This design was run with a modified .lib file in place of the original IHP SG13G2 PDK's. Gate delays, capacitances and power were changed (see the excerpt below), so these are not the results of the original IHP SG13G2. The PDK's .lef, .gds and wire RC files are unchanged.

<file path="src/rtl/ahb_pkg.sv">
// Shared AHB encodings and the bridge FSM state type.
package ahb_pkg;

   // HTRANS encodings
   localparam logic [1:0] HTRANS_IDLE   = 2'b00;
   localparam logic [1:0] HTRANS_NONSEQ = 2'b10;

   // HSIZE encodings
   localparam logic [2:0] HSIZE_BYTE = 3'b000;
   localparam logic [2:0] HSIZE_HALF = 3'b001;
   localparam logic [2:0] HSIZE_WORD = 3'b010;

   // HBURST encoding: this bridge only issues single transfers
   localparam logic [2:0] HBURST_SINGLE = 3'b000;

   // HPROT: privileged data access, non-bufferable, non-cacheable
   localparam logic [3:0] HPROT_PRIV_DATA = 4'b0011;

   // Bridge FSM states
   typedef enum logic [1:0] {
      ST_IDLE = 2'b00,
      ST_ADDR = 2'b01,
      ST_DATA = 2'b10,
      ST_ERR  = 2'b11
   } bridge_state_e;

endpackage

</file>
<file path="src/rtl/ahb_master_bridge.sv">
// Single-outstanding, non-pipelined request-to-AHB master bridge.
// One transfer at a time: accept -> address phase -> data phase -> response.
// Optional wait-state timeout compiled in with macro AHB_MASTER_TIMEOUT_EN.
module ahb_master_bridge
   import ahb_pkg::*;
#(
   parameter int DATA_WIDTH     = 32,
   parameter int ADDR_WIDTH     = 32,
   parameter int TIMEOUT_CYCLES = 256
) (
   input  logic                  i_clk_ahb,
   input  logic                  i_rst_ahb,
   // request side
   input  logic                  i_valid,
   input  logic                  i_rd0_wr1,
   input  logic [ADDR_WIDTH-1:0] i_addr,
   input  logic [DATA_WIDTH-1:0] i_wr_data,
   input  logic [2:0]            i_size,
   output logic                  o_ready,
   // response side
   output logic                  o_rsp_valid,
   output logic                  o_rsp_err,
   output logic [DATA_WIDTH-1:0] o_rd_data,
   // AHB master
   output logic [1:0]            o_htrans,
   output logic [2:0]            o_hsize,
   output logic                  o_hwrite,
   output logic [ADDR_WIDTH-1:0] o_haddr,
   output logic [DATA_WIDTH-1:0] o_hwdata,
   output logic [2:0]            o_hburst,
   output logic [3:0]            o_hprot,
   output logic                  o_hmastlock,
   input  logic                  i_hready,
   input  logic                  i_hresp,
   input  logic [DATA_WIDTH-1:0] i_hrdata
);

   bridge_state_e         state_q, state_d;
   logic [1:0]            htrans_q, htrans_d;
   logic [2:0]            hsize_q, hsize_d;
   logic                  hwrite_q, hwrite_d;
   logic [ADDR_WIDTH-1:0] haddr_q, haddr_d;
   logic [DATA_WIDTH-1:0] hwdata_q, hwdata_d;
   logic                  rsp_valid_q, rsp_valid_d;
   logic                  rsp_err_q, rsp_err_d;
   logic [DATA_WIDTH-1:0] rd_data_q, rd_data_d;
   logic                  accept;
   logic                  timeout_hit;

`ifdef AHB_MASTER_TIMEOUT_EN
   localparam int TO_W = $clog2(TIMEOUT_CYCLES + 1);
   logic [TO_W-1:0] to_cnt_q, to_cnt_d;

   // Count consecutive stalled cycles while a transfer is in flight
   always_comb begin
      to_cnt_d    = '0;
      timeout_hit = 1'b0;
      if ((state_q != ST_IDLE) && !i_hready) begin
         if (to_cnt_q == TO_W'(TIMEOUT_CYCLES - 1)) begin
            timeout_hit = 1'b1;
         end else begin
            to_cnt_d = to_cnt_q + 1'b1;
         end
      end
   end

   // Timeout counter register
   always_ff @(posedge i_clk_ahb) begin
      if (i_rst_ahb) to_cnt_q <= '0;
      else           to_cnt_q <= to_cnt_d;
   end
`else
   // Without the timeout the bridge waits on i_hready forever
   logic unused_timeout_cfg;
   assign unused_timeout_cfg = (TIMEOUT_CYCLES != 0);
   assign timeout_hit        = 1'b0;
`endif

   // Ready is gated by reset so the requester never sees it during reset
   assign o_ready = (state_q == ST_IDLE) && !i_rst_ahb;
   assign accept  = (state_q == ST_IDLE) && i_valid;

   // Fixed AHB attributes
   assign o_hburst    = HBURST_SINGLE;
   assign o_hprot     = HPROT_PRIV_DATA;
   assign o_hmastlock = 1'b0;

   assign o_htrans    = htrans_q;
   assign o_hsize     = hsize_q;
   assign o_hwrite    = hwrite_q;
   assign o_haddr     = haddr_q;
   assign o_hwdata    = hwdata_q;
   assign o_rsp_valid = rsp_valid_q;
   assign o_rsp_err   = rsp_err_q;
   assign o_rd_data   = rd_data_q;

   // State and output registers
   always_ff @(posedge i_clk_ahb) begin
      if (i_rst_ahb) begin
         state_q     <= ST_IDLE;
         htrans_q    <= HTRANS_IDLE;
         hsize_q     <= '0;
         hwrite_q    <= 1'b0;
         haddr_q     <= '0;
         hwdata_q    <= '0;
         rsp_valid_q <= 1'b0;
         rsp_err_q   <= 1'b0;
         rd_data_q   <= '0;
      end else begin
         state_q     <= state_d;
         htrans_q    <= htrans_d;
         hsize_q     <= hsize_d;
         hwrite_q    <= hwrite_d;
         haddr_q     <= haddr_d;
         hwdata_q    <= hwdata_d;
         rsp_valid_q <= rsp_valid_d;
         rsp_err_q   <= rsp_err_d;
         rd_data_q   <= rd_data_d;
      end
   end

   // Next-state logic; a timeout overrides any pending phase
   always_comb begin
      state_d = state_q;
      unique case (state_q)
         ST_IDLE: if (i_valid) state_d = ST_ADDR;
         ST_ADDR: if (i_hready) state_d = ST_DATA;
         ST_DATA: begin
            if (i_hready)     state_d = ST_IDLE;
            else if (i_hresp) state_d = ST_ERR;
         end
         ST_ERR:  if (i_hready) state_d = ST_IDLE;
         default: state_d = ST_IDLE;
      endcase
      if (timeout_hit) state_d = ST_IDLE;
   end

   // Output logic: request capture, NONSEQ only for the address phase, response pulse
   always_comb begin
      haddr_d  = haddr_q;
      hsize_d  = hsize_q;
      hwrite_d = hwrite_q;
      hwdata_d = hwdata_q;
      if (accept) begin
         haddr_d  = i_addr;
         hsize_d  = i_size;
         hwrite_d = i_rd0_wr1;
         if (i_rd0_wr1) hwdata_d = i_wr_data;
      end

      htrans_d = (state_d == ST_ADDR) ? HTRANS_NONSEQ : HTRANS_IDLE;

      rsp_valid_d = (((state_q == ST_DATA) || (state_q == ST_ERR)) && i_hready)
                    || timeout_hit;
      rsp_err_d   = rsp_valid_d &&
                    (timeout_hit || (state_q == ST_ERR) || i_hresp);

      rd_data_d = rd_data_q;
      if ((state_q == ST_DATA) && i_hready && !i_hresp && !hwrite_q) begin
         rd_data_d = i_hrdata;
      end
   end

endmodule

</file>
<file path="config.mk">
export PLATFORM = ihp-sg13g2
export DESIGN_NAME = ahb_master_bridge
export DESIGN_NICKNAME = d
export VERILOG_FILES = /design/src/rtl/ahb_pkg.sv /design/src/rtl/ahb_master_bridge.sv
export SDC_FILE = /design/constraint.sdc
export NUM_CORES = 1
export LEC_CHECK = 0
export ABC_AREA = 1
export BUFFER_PORTS_ARGS = -buffer_cell sg13g2_buf_2
export CAP_MARGIN = 5
export CORE_MARGIN = 22
export CORE_UTILIZATION = 55
export CTS_BUF_LIST = sg13g2_buf_8
export DETAILED_ROUTE_END_ITERATION = 10
export LIB_FILES = /design/modified/sg13g2_stdcell_typ_1p20V_25C.lib
export PLACE_DENSITY = 0.95
export REMOVE_ABC_BUFFERS = 1
export SKIP_LAST_GASP = 1
export SLEW_MARGIN = 20
export SYNTH_ARGS = -nofsm -noshare
export SYNTH_HDL_FRONTEND = slang
export SYNTH_SLANG_ARGS = --single-unit
export TNS_END_PERCENT = 100
</file>
<file path="constraint.sdc">
create_clock -name i_clk_ahb -period 3.2 [get_ports i_clk_ahb]
set_clock_uncertainty 0.05 [all_clocks]
set_input_delay 0.32 -clock i_clk_ahb [delete_from_list [all_inputs] [get_ports i_clk_ahb]]
set_output_delay 0.32 -clock i_clk_ahb [all_outputs]
set_load 0.01 [all_outputs]
</file>
<file path="ihp-sg13g2_excerpts/config.mk">
# Excerpt of ihp-sg13g2/config.mk
# A value set with ?= is a default, which the design's own settings replace.
export DONT_USE_CELLS += \
sg13g2_lgcp_1 \
sg13g2_sighold \
sg13g2_slgcp_1 \
sg13g2_dfrbp_2
export IO_PLACER_V ?= Metal2
export IO_PLACER_H ?= Metal3
export MIN_ROUTING_LAYER    ?= Metal2
export MAX_ROUTING_LAYER    ?= Metal5
</file>
<file path="ihp-sg13g2_excerpts/tech.lef">
# Excerpt of ihp-sg13g2/lef/sg13g2_tech.lef
LAYER Metal2
  TYPE ROUTING ;
  DIRECTION VERTICAL ;
  PITCH 0.48 ;
  WIDTH 0.20 ;
END Metal2
LAYER Metal3
  TYPE ROUTING ;
  DIRECTION HORIZONTAL ;
  PITCH 0.42 ;
  WIDTH 0.20 ;
END Metal3
LAYER Metal4
  TYPE ROUTING ;
  DIRECTION VERTICAL ;
  PITCH 0.48 ;
  WIDTH 0.20 ;
END Metal4
LAYER Metal5
  TYPE ROUTING ;
  DIRECTION HORIZONTAL ;
  PITCH 0.42 ;
  WIDTH 0.20 ;
END Metal5
# Excerpt of ihp-sg13g2/lef/sg13g2_stdcell.lef
SITE CoreSite
  CLASS CORE ;
  SIZE 0.48 BY 3.78 ;
END CoreSite
</file>
<file path="ihp-sg13g2_excerpts/setRC.tcl">
# Excerpt of ihp-sg13g2/setRC.tcl
# Resistance in kohm and capacitance in pF, per um of wire. Final timing uses extracted values instead.
set_layer_rc -layer Metal2 -resistance 2.53519E-03 -capacitance 1.69121E-04
set_layer_rc -layer Metal3 -resistance 1.54329E-03 -capacitance 1.82832E-04
set_layer_rc -layer Metal4 -resistance 6.31424E-04 -capacitance 1.66454E-04
set_layer_rc -layer Metal5 -resistance 6.84051E-04 -capacitance 8.57431E-05
set_wire_rc -signal -resistance 2.07259E-03 -capacitance 1.73072E-04
set_wire_rc -clock -resistance 2.48603E-03 -capacitance 1.44812E-04
</file>
<file path="ihp-sg13g2_excerpts/modified/cells.lib">
/* modified .lib: these are not the original PDK's values */
/* An excerpt, not the whole library; the values are the modified ones that the flow read. Cells:
   for some kinds of gate, the type with the most total area after synthesis (run 1). It also covers
   part of the worst setup path after synthesis (run 1). Delay tables are given for some arcs of
   that path, cut to the rows and columns near its slews and loads. Further tables are examples,
   with their first few index points only. Everything else is left out. */
/* /design/modified/sg13g2_stdcell_typ_1p20V_25C.lib (modified) */
library (sg13g2_stdcell_typ_1p20V_25C) {
  delay_model : table_lookup;
  capacitive_load_unit (1,pf);
  leakage_power_unit : "1pW";
  time_unit : "1ns";
  voltage_unit : "1V";
  nom_voltage : 1.2;
  power_lut_template (POWER_7x7ds1) {
    variable_1 : input_transition_time;
    variable_2 : total_output_net_capacitance;
  }
  lu_table_template (TIMING_DELAY_7x7ds1) {
    variable_1 : input_net_transition;
    variable_2 : total_output_net_capacitance;
  }
  power_lut_template (passive_POWER_7x1ds1) {
    variable_1 : input_transition_time;
  }
  cell (sg13g2_a21oi_1) {
    area : 9.072;
    cell_leakage_power : 155.689;
    pin (Y) {
      direction : "output";
      function : "!((A1*A2)+B1)";
      timing () {
        related_pin : "A1";
        timing_sense : negative_unate;
        timing_type : combinational;
        cell_rise (TIMING_DELAY_7x7ds1) {
          index_1 ("0.0186, 0.0966");
          index_2 ("0.001, 0.0234, 0.039");
          values ( \
            "0.0487866, 0.185851, 0.279485", \
            "0.0755537, 0.219608, 0.313684" \
          );
        }
      }
      internal_power () {
        related_pin : "B1";
        rise_power (POWER_7x7ds1) {
          index_1 ("0.0186, 0.0966, 0.174");
          index_2 ("0.001, 0.0234, 0.039");
          values ( \
            "0.00127877, 0.00153391, 0.00151038", \
            "0.00124488, 0.00139201, 0.00141939", \
            "0.00133269, 0.00134835, 0.00138228" \
          );
        }
      }
    }
    pin (A1) {
      direction : "input";
      capacitance : 0.00443046;
      rise_capacitance : 0.0043893;
      fall_capacitance : 0.00447162;
    }
    pin (A2) {
      direction : "input";
      capacitance : 0.00448275;
      rise_capacitance : 0.00455086;
      fall_capacitance : 0.00441465;
    }
    pin (B1) {
      direction : "input";
      capacitance : 0.00423109;
      rise_capacitance : 0.00433474;
      fall_capacitance : 0.00412745;
    }
  }
  cell (sg13g2_and2_1) {
    area : 9.072;
    cell_leakage_power : 194.03;
    pin (X) {
      direction : "output";
      function : "(A*B)";
      timing () {
        related_pin : "A";
        timing_sense : positive_unate;
        timing_type : combinational;
        cell_rise (TIMING_DELAY_7x7ds1) {
          index_1 ("0.0186, 0.0966, 0.174");
          index_2 ("0.001, 0.0234");
          values ( \
            "0.0841978, 0.171554", \
            "0.125079, 0.213671", \
            "0.151906, 0.241548" \
          );
        }
      }
    }
    pin (A) {
      direction : "input";
      capacitance : 0.00294937;
      rise_capacitance : 0.00295147;
      fall_capacitance : 0.00294726;
    }
    pin (B) {
      direction : "input";
      capacitance : 0.0029419;
      rise_capacitance : 0.00300382;
      fall_capacitance : 0.00287998;
    }
  }
  cell (sg13g2_buf_4) {
    area : 14.5152;
    cell_leakage_power : 333.98;
    pin (X) {
      direction : "output";
      function : "A";
    }
    pin (A) {
      direction : "input";
      capacitance : 0.00507195;
      rise_capacitance : 0.0052871;
      fall_capacitance : 0.0048568;
    }
  }
  cell (sg13g2_buf_8) {
    area : 23.5872;
    pin (X) {
      direction : "output";
      function : "A";
      timing () {
        related_pin : "A";
        timing_sense : positive_unate;
        timing_type : combinational;
        cell_rise (TIMING_DELAY_7x7ds1) {
          index_1 ("0.0186, 0.0966");
          index_2 ("0.001, 0.1872, 0.312");
          values ( \
            "0.0731902, 0.168611, 0.226077", \
            "0.122719, 0.21968, 0.276951" \
          );
        }
      }
    }
    pin (A) {
      direction : "input";
      capacitance : 0.0117351;
      rise_capacitance : 0.0119311;
      fall_capacitance : 0.0115391;
    }
  }
  cell (sg13g2_dfrbpq_1) {
    area : 48.9888;
    cell_leakage_power : 484.99;
    pin (Q) {
      direction : "output";
      function : "IQ";
      timing () {
        related_pin : "CLK";
        timing_sense : non_unate;
        timing_type : rising_edge;
        cell_rise (TIMING_DELAY_7x7ds1) {
          index_1 ("0.0186, 0.0966, 0.174");
          index_2 ("0.001, 0.0234, 0.039");
          values ( \
            "0.128176, 0.181676, 0.217195", \
            "0.158984, 0.212956, 0.24857", \
            "0.180033, 0.233905, 0.26951" \
          );
        }
      }
    }
    pin (CLK) {
      direction : "input";
      capacitance : 0.0034898;
      rise_capacitance : 0.00374138;
      fall_capacitance : 0.00319628;
      internal_power () {
        rise_power (passive_POWER_7x1ds1) {
          index_1 ("0.0186, 0.0966, 0.174");
          values ( \
            "0.00905838, 0.00874161, 0.00876326" \
          );
        }
      }
    }
    pin (D) {
      direction : "input";
      capacitance : 0.00178872;
      rise_capacitance : 0.00177601;
      fall_capacitance : 0.00180145;
    }
    pin (RESET_B) {
      direction : "input";
      capacitance : 0.00640919;
      rise_capacitance : 0.0064217;
      fall_capacitance : 0.00639876;
    }
    ff (IQ,IQN) {
      clear : "RESET_B'";
      clocked_on : "CLK";
      next_state : "D";
    }
  }
  cell (sg13g2_inv_1) {
    area : 5.4432;
    cell_leakage_power : 56.7029;
    pin (Y) {
      direction : "output";
      function : "!(A)";
    }
    pin (A) {
      direction : "input";
      capacitance : 0.00430117;
      rise_capacitance : 0.0043788;
      fall_capacitance : 0.00422357;
    }
  }
  cell (sg13g2_inv_4) {
    area : 10.8864;
    pin (Y) {
      direction : "output";
      function : "!(A)";
      timing () {
        related_pin : "A";
        timing_sense : negative_unate;
        timing_type : combinational;
        cell_rise (TIMING_DELAY_7x7ds1) {
          index_1 ("0.0966, 0.174");
          index_2 ("0.001, 0.0936, 0.156");
          values ( \
            "0.0351046, 0.143311, 0.194258", \
            "0.0429071, 0.181184, 0.238255" \
          );
        }
      }
    }
    pin (A) {
      direction : "input";
      capacitance : 0.0168317;
      rise_capacitance : 0.0171335;
      fall_capacitance : 0.0165297;
    }
  }
  cell (sg13g2_nand2_1) {
    area : 7.2576;
    cell_leakage_power : 128.368;
    pin (Y) {
      direction : "output";
      function : "!(A*B)";
      timing () {
        related_pin : "A";
        timing_sense : negative_unate;
        timing_type : combinational;
        cell_fall (TIMING_DELAY_7x7ds1) {
          index_1 ("0.0966, 0.174");
          index_2 ("0.001, 0.0234");
          values ( \
            "0.0561071, 0.175535", \
            "0.0697191, 0.21327" \
          );
        }
      }
    }
    pin (A) {
      direction : "input";
      capacitance : 0.00438661;
      rise_capacitance : 0.00445001;
      fall_capacitance : 0.00432321;
    }
    pin (B) {
      direction : "input";
      capacitance : 0.00452674;
      rise_capacitance : 0.00470597;
      fall_capacitance : 0.0043475;
    }
  }
  cell (sg13g2_nor2_1) {
    area : 7.2576;
    cell_leakage_power : 107.801;
    pin (Y) {
      direction : "output";
      function : "!(A+B)";
      timing () {
        related_pin : "B";
        timing_sense : negative_unate;
        timing_type : combinational;
        cell_fall (TIMING_DELAY_7x7ds1) {
          index_1 ("0.0186, 0.0966");
          index_2 ("0.001, 0.0234");
          values ( \
            "0.0219387, 0.0737406", \
            "0.0431965, 0.119781" \
          );
        }
      }
      internal_power () {
        related_pin : "B";
        rise_power (POWER_7x7ds1) {
          index_1 ("0.0186, 0.0966");
          index_2 ("0.001, 0.0234");
          values ( \
            "0.00188939, 0.00224278", \
            "0.00181883, 0.00202853" \
          );
        }
      }
    }
    pin (A) {
      direction : "input";
      capacitance : 0.00471305;
      rise_capacitance : 0.00466888;
      fall_capacitance : 0.00475723;
    }
    pin (B) {
      direction : "input";
      capacitance : 0.00452454;
      rise_capacitance : 0.00463879;
      fall_capacitance : 0.00441028;
    }
  }
  cell (sg13g2_o21ai_1) {
    area : 9.072;
    cell_leakage_power : 131.706;
    pin (Y) {
      direction : "output";
      function : "!((A1+A2)*B1)";
      timing () {
        related_pin : "A1";
        timing_sense : negative_unate;
        timing_type : combinational;
        cell_rise (TIMING_DELAY_7x7ds1) {
          index_1 ("0.0186, 0.0966");
          index_2 ("0.001, 0.0234");
          values ( \
            "0.0695152, 0.232572", \
            "0.0991622, 0.266273" \
          );
        }
      }
    }
    pin (A1) {
      direction : "input";
      capacitance : 0.00472017;
      rise_capacitance : 0.00484985;
      fall_capacitance : 0.00459049;
    }
    pin (A2) {
      direction : "input";
      capacitance : 0.00467684;
      rise_capacitance : 0.00493856;
      fall_capacitance : 0.00441512;
    }
    pin (B1) {
      direction : "input";
      capacitance : 0.00449348;
      rise_capacitance : 0.00461947;
      fall_capacitance : 0.0043675;
    }
  }
  cell (sg13g2_or2_1) {
    area : 9.072;
    cell_leakage_power : 180.385;
    pin (X) {
      direction : "output";
      function : "(A+B)";
      timing () {
        related_pin : "A";
        timing_sense : positive_unate;
        timing_type : combinational;
        cell_rise (TIMING_DELAY_7x7ds1) {
          index_1 ("0.0186, 0.0966");
          index_2 ("0.001, 0.0234, 0.039");
          values ( \
            "0.054112, 0.117447, 0.159143", \
            "0.0897892, 0.153627, 0.195373" \
          );
        }
      }
    }
    pin (A) {
      direction : "input";
      capacitance : 0.00367844;
      rise_capacitance : 0.00366436;
      fall_capacitance : 0.0036925;
    }
    pin (B) {
      direction : "input";
      capacitance : 0.00342271;
      rise_capacitance : 0.00349995;
      fall_capacitance : 0.00334545;
    }
  }
  cell (sg13g2_tiehi) {
    area : 7.2576;
    cell_leakage_power : 61.5501;
    pin (L_HI) {
      direction : "output";
      function : "1";
    }
  }
}
</file>
Results with the modified .lib:
Word level (Yosys, flattened, before mapping). Index checks and enable logic that the tools add are counted.

Register bits after elaboration: 106. Bits in latches: 0. RAM bits: 0. Memory bits (read-only): 0. Input bits: 105. Memories: 0.

$add $sub $neg: 0. Multiply operators: 0. Divide/modulo/power cells: 0. Order comparisons: 0. Eq/ne operators: 4. Shift-type cells: 0. Mux-type cells: 7. Bitwise gates (word level): 0. Reductions and logical operators: 14.

Operators with widths (count): 2-to-1 mux 2 bit (6); one-hot mux 2 bit (4 select lines) (1); logical AND 1 bit (7); equality test 2 x 1 -> 1 bit, second input constant (2); equality test 2 bit, second input constant (2); logical NOT 1 bit (3); logical NOT 2 bit (1); logical OR 1 bit (2); AND reduction 2 bit (1).

Longest topological paths before layout. Gate-level depths: netlist (run 1).

Depth after elaboration: 5. Gate-level depth with buffers: 8.

Worst setup path before layout (run 1). Ideal clock, no wire load.

Path type: input to register. Start: input i_valid. End: register hwdata_q[10], in the netlist o_hwdata[10]. Arrival time: 1024 ps. Data required time: 3049 ps. Slack: 2025 ps. Stages on the path: 8. Path buffers: 2. Path through: buf_8 -> inv_1 -> nor3_2 -> nand2_1 -> inv_4 -> buf_8 -> nor2_1 -> nor2_1.

Word-level cells in the longest chain between the ends: 2.

RTL lines: start, declared (line ahb_master_bridge.sv:14) `input logic i_valid,`; logical AND 1 bit (line ahb_master_bridge.sv:81) `assign accept = (state_q == ST_IDLE) && i_valid;`; AND reduction 2 bit (no source line); end signal, assigned (line ahb_master_bridge.sv:115) `hwdata_q <= hwdata_d;`; end, declared (line ahb_master_bridge.sv:43) `logic [DATA_WIDTH-1:0] hwdata_q, hwdata_d;`.

No other way between the ends. A chain may end at the register's enable or synchronous reset.

Final worst setup path (run 1).
Start: register state_q[0]. End: register rd_data_q[5], in the netlist o_rd_data[5].

Word-level cells in the longest chain between the ends: 4.

RTL lines: start, declared (line ahb_master_bridge.sv:38) `bridge_state_e state_q, state_d;`; start signal, assigned (line ahb_master_bridge.sv:110) `state_q <= state_d;`; equality test 2 bit (line ahb_master_bridge.sv:159) `if ((state_q == ST_DATA) && i_hready && !i_hresp && !hwrite_q) begin`; logical AND 1 bit (3 in a row) (line ahb_master_bridge.sv:159); end signal, assigned (line ahb_master_bridge.sv:118) `rd_data_q <= rd_data_d;`; end, declared (line ahb_master_bridge.sv:46) `logic [DATA_WIDTH-1:0] rd_data_q, rd_data_d;`.

No other way between the ends.

Use of the excerpt's cells after synthesis (run 1).
Instances and area: dfrbpq_1 (count 105, area of all instances 5143.8 µm²); nor2_1 (count 99, area of all instances 718.5 µm²); a21oi_1 (count 70, area of all instances 635.0 µm²); inv_1 (count 101, area of all instances 549.8 µm²); nand2_1 (count 68, area of all instances 493.5 µm²); o21ai_1 (count 35, area of all instances 317.5 µm²); buf_4 (count 12, area of all instances 174.2 µm²); buf_8 (count 5, area of all instances 117.9 µm²); inv_4 (count 2, area of all instances 21.8 µm²); and2_1 (count 1, area of all instances 9.1 µm²); or2_1 (count 1, area of all instances 9.1 µm²); tiehi (count 1, area of all instances 7.3 µm²); types not in the excerpt (10) (count 112, area of all instances 1037.8 µm²); total (count 612, area of all instances 9235.3 µm²).

Worst setup path after synthesis (run 1), arc by arc. Ideal clock, no wire load.

Path type: input to register. Arrival at the input port: 0.3200 ns.

Arc by arc: buf_8 (pins A->X, edges rise->rise, input transition 0.0000 ns, fanout 7, load 0.0280 pF, cell delay 0.0752 ns, arrival at the output 0.3952 ns); inv_1 (pins A->Y, edges rise->fall, input transition 0.0348 ns, fanout 1, load 0.0084 pF, cell delay 0.0486 ns, arrival at the output 0.4437 ns); nor3_2 (pins C->Y, edges fall->rise, input transition 0.0392 ns, fanout 2, load 0.0088 pF, cell delay 0.0879 ns, arrival at the output 0.5316 ns); nand2_1 (pins A->Y, edges rise->fall, input transition 0.0971 ns, fanout 2, load 0.0210 pF, cell delay 0.1630 ns, arrival at the output 0.6946 ns); inv_4 (pins A->Y, edges fall->rise, input transition 0.1426 ns, fanout 5, load 0.0451 pF, cell delay 0.0998 ns, arrival at the output 0.7944 ns); buf_8 (pins A->X, edges rise->rise, input transition 0.0821 ns, fanout 10, load 0.0464 pF, cell delay 0.1371 ns, arrival at the output 0.9315 ns); nor2_1 (pins B->Y, edges rise->fall, input transition 0.0509 ns, fanout 1, load 0.0048 pF, cell delay 0.0411 ns, arrival at the output 0.9726 ns); nor2_1 (pins A->Y, edges fall->rise, input transition 0.0330 ns, fanout 1, load 0.0018 pF, cell delay 0.0509 ns, arrival at the output 1.0235 ns).

Arrival time: 1.0235 ns. Data required time: 3.0486 ns. Slack: 2.0251 ns.

Results with the modified .lib:
==> run metrics, run 1 <==
Worst EP arrival=2.05 ns; status=complete, but fails checks; Metal4 WL=558 um; synth unique cells=22; worst vdd ir=2625 uV; Final setup viols=0; fin util=0.7375; number of global-route vias before repair=4783; Mapped Area=0.009235 mm^2; Synth Area per Inst=15.09 um^2; GP Congestion=0.6162; Worst-Skew Late Latency=0.35 ns; setup tns final=0 ns; first-pass GRT wire length=33.92 mm; Power Dens Cells=208.9 mW/mm^2; initial antenna violation count=0; critical-path cell list=nor3_1 -> buf_2 -> buf_1 -> buf_1 -> nand3_1 -> nand2_1 -> nor2_1; Final Max Slew Viols=0; Pre-antenna DRT Iters=4; WS Path Type=register to register; pin count of the biggest net entering global routing=17; max-fanout violation count=1; number of cells after detailed placement=940; drt total wl=22.14 mm; # H-tree levels=4; num ports=218; RSZ-0062 raised after global routing=false; Tot GR Track Use=0.09938; # clock sinks=105; most frequent cells in the layout=210 x buf_2, 108 x inv_1, 107 x tiehi; Static Leak=0.3569 uW; TritonCTS buffer count=17; wire length on Metal3=9.251 mm; Die Ht=173.6 um; CP max FO=8; worst slew pin tran=0.3356 ns; Critical Path Most Common Cell=buf_1; Post-CTS Resized=0; Routed WL per cell=22.97 um; Seq/Total Area, Yosys=0.5570; CTS Root Cell=buf_8; IO Port Bufs=208; Hold Fails Final Rpt=0; Slowest Stage Delay on Critical Path=0.33 ns; Hold WC Path Type=input pin to register; Reg clk slew, reported paths=0.05 ns; vias=4822; DRT antenna net count=0; crit share post-route=0.5755; Tap Cells=0; post-synthesis register bit count=105; crit end category=register; Detailed Place HPWL=18.41 mm; DR iter-0 viols=240; Remaining Overflow, GRT=0; share of layout cells above drive strength 1=0.2407; Slew HR=0.8662; Core Footprint=0.01659 mm^2; slowest CP cell=buf_1; post-route cell area=0.01224 mm^2; Synth-to-Final Area Change=32.51%; fmax=543.0 MHz; ant diodes=0; placed cell areas=0.01180 mm^2; Nets=1064; Die ar.=0.03013 mm^2; setup slack after layout=1.358 ns; most common cell after layout, fill and taps aside=buf_2; DP Worst Slack=1.205 ns; CTS tree=done; die width=173.6 um; DRC Markers=0; Hold Buf Count CTS=0; total number of yosys warnings=1; # rows=34; WP data required=3.41 ns; Initial Util=0.5565; maximum root-to-sink buffer count=2; Setup crit start kind=register; MaxCap Viol Count=0; Post-CTS Setup Bufs=0; Period minus WS final=1.842 ns; Vias/cell=5.002; failing checks=fanout limit; Cells after Synth=612; post-route insts no fill=964; Routed Metal2 length=12.32 mm
kinds of logic after synthesis:
kind of cell | share of synthesized area
compound gates | 0.1031
buf+inv | 0.1281
flops | 0.5570
other cells | 0.001572
simple gates | 0.2102
critical path, delay by kind of cell (launching register included):
kind,cells,cell delay [ns]
buffers and inverters,3,0.89
AND/OR/NAND/NOR,4,0.61
flip-flops,1,0.22
per-layer routing:
layer   up-vias  global-route usage  part of all wire
Metal5        -                   0           0.00050
Metal4        3            0.002245             0.025
Metal3      112              0.1445              0.42
Metal2     2127              0.2659              0.56
Metal1     2580                   -                 -
cells in the mapped netlist:
| cell type | number | area share |
|---|---|---|
| a21oi_1 | 70 | 0.069 |
| and2_1 | 1 | 0.00098 |
| buf_1 | 23 | 0.018 |
| buf_2 | 16 | 0.016 |
| buf_4 | 12 | 0.019 |
| buf_8 | 5 | 0.013 |
| dfrbpq_1 | 105 | 0.56 |
| inv_1 | 101 | 0.060 |
| inv_2 | 1 | 0.00079 |
| inv_4 | 2 | 0.0024 |
| nand2_1 | 68 | 0.053 |
| nand3_1 | 32 | 0.031 |
| nand4_1 | 32 | 0.038 |
| nor2_1 | 99 | 0.078 |
| nor2_2 | 1 | 0.0012 |
| nor2b_1 | 1 | 0.00098 |
| nor3_1 | 4 | 0.0039 |
| nor3_2 | 1 | 0.0018 |
| o21ai_1 | 35 | 0.034 |
| or2_1 | 1 | 0.00098 |
| tiehi | 1 | 0.00079 |
| tielo | 1 | 0.00079 |
power breakdown:
| part | switching, uW | internal, uW |
|---|---|---|
| Sequential | 36.0 | 1530 |
| Clock | 377 | 280 |
| Combinational | 238 | 93.2 |
| Total | 652 | 1900 |
metrics by stage:
stage               hold slack, ns  power [uW]
floorplan                   0.2190        1751
global placement            0.2082        1900
detailed placement          0.2119        1914
CTS                         0.1311        2568
global route                0.1274        2655
finish                      0.1528        2556
flip-flops by register name (all words and copies together) (netlist names):
register and count:
o_haddr 32, o_hwdata 32, o_rd_data 32, o_hsize 3, state_q 2, o_htrans 1, o_hwrite 1, o_rsp_err 1
o_rsp_valid 1
worst paths after layout:
kind	from	endpoint	slack (ns)	depth (start not counted)
setup / recovery	state_q[0]	o_rd_data[5]	1.36	7
hold / removal	i_addr[9]	o_haddr[9]	0.15	3
setup reg to reg	state_q[0]	o_rd_data[5]	1.36	7
hold reg to reg	o_haddr[15]	o_haddr[15]	0.22	2
final cells by class:
type / instances / area (um^2)
Tie cell: 114 / 827.4
Clock inverter: 7 / 38.10
Sequential cell: 105 / 5144
Multi-Input combinational cell: 345 / 2894
Timing Repair Buffer: 272 / 2355
Fill cell: 793 / 4356
Inverter: 104 / 578.8
Clock buffer: 17 / 401.0
No activity file was read; power rests on OpenSTA's default activity.
==> run 2: changes to the inputs <==
CORE_UTILIZATION = 51   (was 55)
PLACE_DENSITY = 0.9   (was 0.95)
clock period = 1.7 ns   (was 3.2 ns; I/O delays follow)
Results with the modified .lib:
==> run 2 against run 1 <==
The run still ends with fanout limit unresolved; cell area rose by 4.7%; count of clock-buffer cells in the layout did not move; clock power rose by 90%; power rose by 91%; utilization fell by 1.7 points; highest routed layer unchanged.
==> run metrics, run 2 (same netlist as run 1, synthesis figures left out) <==
Remaining Overflow, GRT=0 (unchanged); CP max FO=8 (unchanged); Initial Util=0.5194 (was 0.5565); Tot GR Track Use=0.09776 (was 0.09938); Core Footprint=0.01778 mm^2 (was 0.01659 mm^2); Final setup viols=0 (unchanged); DRT antenna net count=0 (unchanged); vias=4955 (was 4822); maximum root-to-sink buffer count=2 (unchanged); fin util=0.7209 (was 0.7375); Pre-antenna DRT Iters=4 (unchanged); Top Usage Layer GRT=Metal2 (unchanged); Tap Cells=0 (unchanged); WP data required=1.90 ns (was 3.41 ns); # rows=35 (was 34); crit end category=register (unchanged); fmax=641.7 MHz; DRC Markers=0 (unchanged); TritonCTS buffer count=17 (unchanged); setup tns final=0 ns (unchanged); initial antenna violation count=0 (unchanged); # clock sinks=105 (unchanged); number of fill cells=851 (was 793); Slew HR=0.8746 (was 0.8662); Worst EP arrival=1.76 ns (was 2.05 ns); Worst-Skew Late Latency=0.35 ns (about the same); placed cell areas=0.01199 mm^2 (was 0.01180 mm^2); Hold Fails Final Rpt=0 (unchanged); WS Path Type=input pin to register (was register to register); MaxCap Viol Count=0 (unchanged); Reg clk slew, reported paths=0.05 ns (about the same); Routed WL per cell=23.02 um (was 22.97 um); first-pass GRT wire length=34.70 mm (was 33.92 mm); RSZ-0062 raised after global routing=false (unchanged); GR Layer Usage Metal3=0.1493 (was 0.1445); post-route cell area=0.01282 mm^2 (was 0.01224 mm^2); GR Metal2 Demand/Resource=0.2526 (was 0.2659); Vias/cell=4.916 (was 5.002); Period minus WS final=1.558 ns; number of global-route vias before repair=5089 (was 4783); IO Port Bufs=208 (unchanged); status=complete, but fails checks (unchanged); Die Ht=178.6 um (was 173.6 um); crit share post-route=0.9167; Nets=1108 (was 1064); Power Dens Cells=380.3 mW/mm^2 (was 208.9 mW/mm^2); worst vdd ir=4990 uV (was 2625 uV); Reg area=0.005144 mm^2 (unchanged); # H-tree levels=4 (unchanged); DP Worst Slack=0.2436 ns (was 1.205 ns); area of the multi-input gates=0.002894 mm^2 (unchanged); Setup crit start kind=input pin (was register); Synth-to-Final Area Change=38.80% (was 32.51%); hold path startpoint=i_addr[18] (was i_addr[9]); worst slew pin tran=0.3144 ns (was 0.3356 ns); failing checks=fanout limit (unchanged); DR iter-0 viols=196 (was 240); Die ar.=0.03189 mm^2 (was 0.03013 mm^2); most common cell after layout, fill and taps aside=buf_2 (unchanged); num ports=218 (unchanged); Hold WC Path Type=input pin to register (unchanged); most frequent cells in the layout=214 x buf_2, 108 x inv_1, 107 x tiehi (was 210 x buf_2, 108 x inv_1, 107 x tiehi); Detailed Place HPWL=18.47 mm (was 18.41 mm); Static Leak=0.4065 uW (was 0.3569 uW); Final Max Slew Viols=0 (unchanged); ant diodes=0 (unchanged); reg2reg start=state_q[0] (unchanged); Power Total=4874 uW (was 2556 uW); die width=178.6 um (was 173.6 um); pin count of the biggest net entering global routing=17 (unchanged); GP Congestion=0.5932 (was 0.6162); CTS Root Cell=buf_8 (unchanged); Post-CTS Setup Bufs=0 (unchanged); setup slack after layout=0.1416 ns (was 1.358 ns); drt total wl=23.21 mm (was 22.14 mm); worst setup path start=i_hready (was state_q[0]); CTS tree=done (unchanged); Metal4 usage=0.001740 (was 0.002245); max-fanout violation count=1 (unchanged); share of layout cells above drive strength 1=0.2391 (was 0.2407)
-- run 2: timing repair --
action                    in CTS  in global routing
hold buffers                  18                  6
resized for setup              0                  0
hold endpoints to repair      18                  7
-- run 2: worst paths after layout --
path / to / slack, ns / depth (start not counted)
max: o_rd_data[21] / 0.14 / 9
min: o_haddr[18] / 0.02 / 3
min reg2reg: o_rd_data[6] / 0.22 / 2
max reg2reg: o_rd_data[6] / 0.25 / 6
-- run 2: per-stage QoR --
| stage | instances | hold WS [ns] |
|---|---|---|
| floorplan | 668 | 0.1683 |
| global placement | 960 | 0.2096 |
| detailed placement | 960 | 0.2104 |
| CTS | 1002 | 0.001173 |
| global route | 1008 | 0.002502 |
| finish | 1008 | 0.01846 |
-- run 2: final cells by class --
cell class                      instances  share of cell area
Clock buffer                           17             0.03128
Clock inverter                          7            0.002972
Inverter                              104             0.04515
Multi-Input combinational cell        345              0.2258
Sequential cell                       105              0.4013
Tie cell                              114             0.06454
Timing Repair Buffer                  316              0.2290
-- run 2: critical path, cell delays in order --
cell,delay (ns)
dlygate4sd3_1,0.47
buf_2,0.13
nand2_1,0.12
inv_2,0.12
buf_4,0.20
buf_1,0.27
nand3_1,0.15
nand2_1,0.06
nor2_1,0.05
-- run 2: power by group --
part | internal (uW) | total (uW) | switching (uW)
registers | 2880 | 2950 | 65.6
logic | 208 | 675 | 468
clock network | 528 | 1250 | 724
-- run 2: layer usage --
metal   wire length [um]  share of wire
Metal4               626          0.027
Metal3             10010           0.43
Metal5                36         0.0016
Metal2             12530           0.54
==> run 3: changes to the inputs <==
CAP_MARGIN = 10   (was 5)
CORE_UTILIZATION = 50   (was 51)
CTS_BUF_LIST = unset   (was sg13g2_buf_8)
PLACE_DENSITY = 0.89   (was 0.9)
Results with the modified .lib:
==> run 3 against run 2 <==
The flow still finishes with violations (fanout limit); utilization increased by 8.4 points; via count rose by 18%; die area grew 1.5%; sequential share of layout area is 4.5 points lower; critical path type unchanged; largest cell class unchanged; largest power group unchanged; highest routed layer is now Metal4.
==> run metrics, run 3 (same netlist as run 1, synthesis figures left out) <==
critical-path cell list=dlygate4sd3_1 -> buf_2 -> nand2_1 -> inv_2 -> buf_8 -> buf_1 -> buf_4 -> nand3_1 -> nand2_1 -> nor2_1 (was dlygate4sd3_1 -> buf_2 -> nand2_1 -> inv_2 -> buf_4 -> buf_1 -> nand3_1 -> nand2_1 -> nor2_1); CTS Root Cell=buf_4 (was buf_8); number of global-route vias before repair=5628 (was 5089); Final Max Slew Viols=0 (unchanged); TritonCTS buffer count=17 (unchanged); Hold EP=o_rd_data[9] (was o_haddr[18]); Worst Hold Depth=2 (was 3); Tap Cells=0 (unchanged); Die Ht=179.9 um (was 178.6 um); WS Path Type=input pin to register (unchanged); Critical Path Most Common Cell=nand2_1 (unchanged); worst vdd ir=3561 uV (was 4990 uV); max-fanout violation count=1 (unchanged); Initial Util=0.5157 (was 0.5194); CTS tree=done (unchanged); Synth-to-Final Area Change=56.17% (was 38.80%); wire length on Metal3=11.38 mm (was 10.01 mm); Reg clk slew, reported paths=0.06 ns (was 0.05 ns); Vias/cell=5.329 (was 4.916); Hold Fails Final Rpt=0 (unchanged); Routed WL per cell=27.33 um (was 23.02 um); most common cell after layout, fill and taps aside=buf_2 (unchanged); DRT antenna net count=0 (unchanged); Tot GR Track Use=0.1251 (was 0.09776); IO Port Bufs=208 (unchanged); Pre-antenna DRT Iters=5 (was 4); Post-CTS Setup Bufs=0 (unchanged); Slew HR=0.8600 (was 0.8746); # clock sinks=105 (unchanged); maximum root-to-sink buffer count=2 (unchanged); Routed Metal2 length=16.02 mm (was 12.53 mm); MaxCap Viol Count=0 (unchanged); num ports=218 (unchanged); initial antenna violation count=0 (unchanged); hold path startpoint=o_rd_data[9] (was i_addr[18]); share of layout cells above drive strength 1=0.2432 (was 0.2391); first-pass GRT wire length=43.59 mm (was 34.70 mm); vias=5851 (was 4955); number of cells after detailed placement=965 (was 960); Core Footprint=0.01791 mm^2 (was 0.01778 mm^2); r2r endpoint=o_rd_data[0] (was o_rd_data[6]); CP max FO=8 (unchanged); Detailed Place HPWL=19.32 mm (was 18.47 mm); crit end category=register (unchanged); Slowest Stage Delay on Critical Path=0.47 ns (about the same); Worst-Skew Late Latency=0.52 ns (was 0.35 ns); fmax=609.3 MHz (was 641.7 MHz); ant diodes=0 (unchanged); drt total wl=30.01 mm (was 23.21 mm); Power Dens Cells=352.6 mW/mm^2 (was 380.3 mW/mm^2); placed cell areas=0.01217 mm^2 (was 0.01199 mm^2); Hold WC Path Type=register to register (was input pin to register); Power Total=5086 uW (was 4874 uW); DR iter-0 viols=426 (was 196); failing checks=fanout limit (unchanged); RSZ-0062 raised after global routing=true (was false); post-route insts no fill=1098 (was 1008); # rows=35 (unchanged); Static Leak=0.3699 uW (was 0.4065 uW); Die ar.=0.03237 mm^2 (was 0.03189 mm^2); crit share post-route=0.9655 (was 0.9167); slowest CP cell=dlygate4sd3_1 (unchanged); WP data required=2.08 ns (was 1.90 ns); Nets=1198 (was 1108); pin count of the biggest net entering global routing=17 (unchanged); DRC Markers=0 (unchanged); Setup crit start kind=input pin (unchanged); setup slack after layout=0.05869 ns (was 0.1416 ns); DP Worst Slack=0.1069 ns (was 0.2436 ns); GP Congestion=0.5844 (was 0.5932); Final setup viols=0 (unchanged); Metal4 WL=2.610 mm (was 626 um); Remaining Overflow, GRT=0 (unchanged); Period minus WS final=1.641 ns (was 1.558 ns); flop2flop setup slack=0.06 ns (was 0.25 ns); worst slew pin tran=0.3511 ns (was 0.3144 ns); status=complete, but fails checks (unchanged); die width=179.9 um (was 178.6 um); reg2reg start=state_q[1] (was state_q[0]); post-route cell area=0.01442 mm^2 (was 0.01282 mm^2); # H-tree levels=4 (unchanged); R2R depth=8 (was 6); Worst EP arrival=2.02 ns (was 1.76 ns); most frequent cells in the layout=228 x buf_2, 109 x dlygate4sd3_1, 107 x tiehi (was 214 x buf_2, 108 x inv_1, 107 x tiehi)
[run 3: cell count changes in the layout (fill, tap and decap cells not counted)]
cell / previous run / this run
dlygate4sd3_1: 24 / 109
buf_2: 214 / 228
buf_1: 73 / 60
inv_1: 108 / 101
buf_8: 17 / 23
buf_4: 5 / 10
nor3_1: 4 / 3
nor3_2: 1 / 2
[run 3: report_power, final]
group	switching, uW	internal [uW]
Sequential	73.6	2870
Clock	732	574
Combinational	530	302
[run 3: what timing repair did]
action                                 in CTS  in global routing
hold buffers                              109                  0
endpoints found under the hold margin     105                  0
resized for setup                           0                  3
setup endpoints to repair                   0                  7
[run 3: final cells by class]
type	instances	area (um^2)
clock buffers	24	455.4
multi-input cells	345	2901
fillers	639	3485
inverters	104	578.8
repair buffers	406	4516
tie cells	114	827.4
flip-flops and latches	105	5144
[run 3: layer usage]
metal	vias up	GRT usage	share of wire
Metal1	2854	-	-
Metal2	2683	0.3480	0.53
Metal3	314	0.1596	0.38
Metal4	0	0.01800	0.087
Metal5	-	0	0
[run 3: worst max path at each step]
| stage | from | end | slack, ns | cells past startpoint |
|---|---|---|---|---|
| 2_1_floorplan | state_q[0] | o_rd_data[0] | -1.76 | 4 |
| 3_3_place_gp | i_hresp | o_rd_data[16] | 0.20 | 7 |
| 3_5_place_dp | i_hready | o_rd_data[28] | 0.11 | 9 |
| 4_1_cts | state_q[1] | o_rd_data[28] | 0.11 | 8 |
| 5_1_grt | state_q[1] | o_rd_data[0] | -0.03 | 8 |
| 6_report | i_hready | o_rd_data[0] | 0.06 | 10 |
[run 3: critical path, delay by kind of cell]
kind / cells / cell delay [ns]
buffers and inverters: 6 / 1.44
AND/OR/NAND/NOR: 4 / 0.41
[run 3: metrics by stage]
stage | hold slack, ns | TNS [ns] | util
final | 0.2242 | 0 | 0.8054
after floorplan | 0.1683 | -104.67 | -
after CTS | 0.2260 | 0 | 0.8046
after detailed placement | 0.2114 | 0 | 0.6797
after global routing | 0.2368 | -0.02955 | 0.8054
after global placement | 0.2086 | 0 | 0.6785
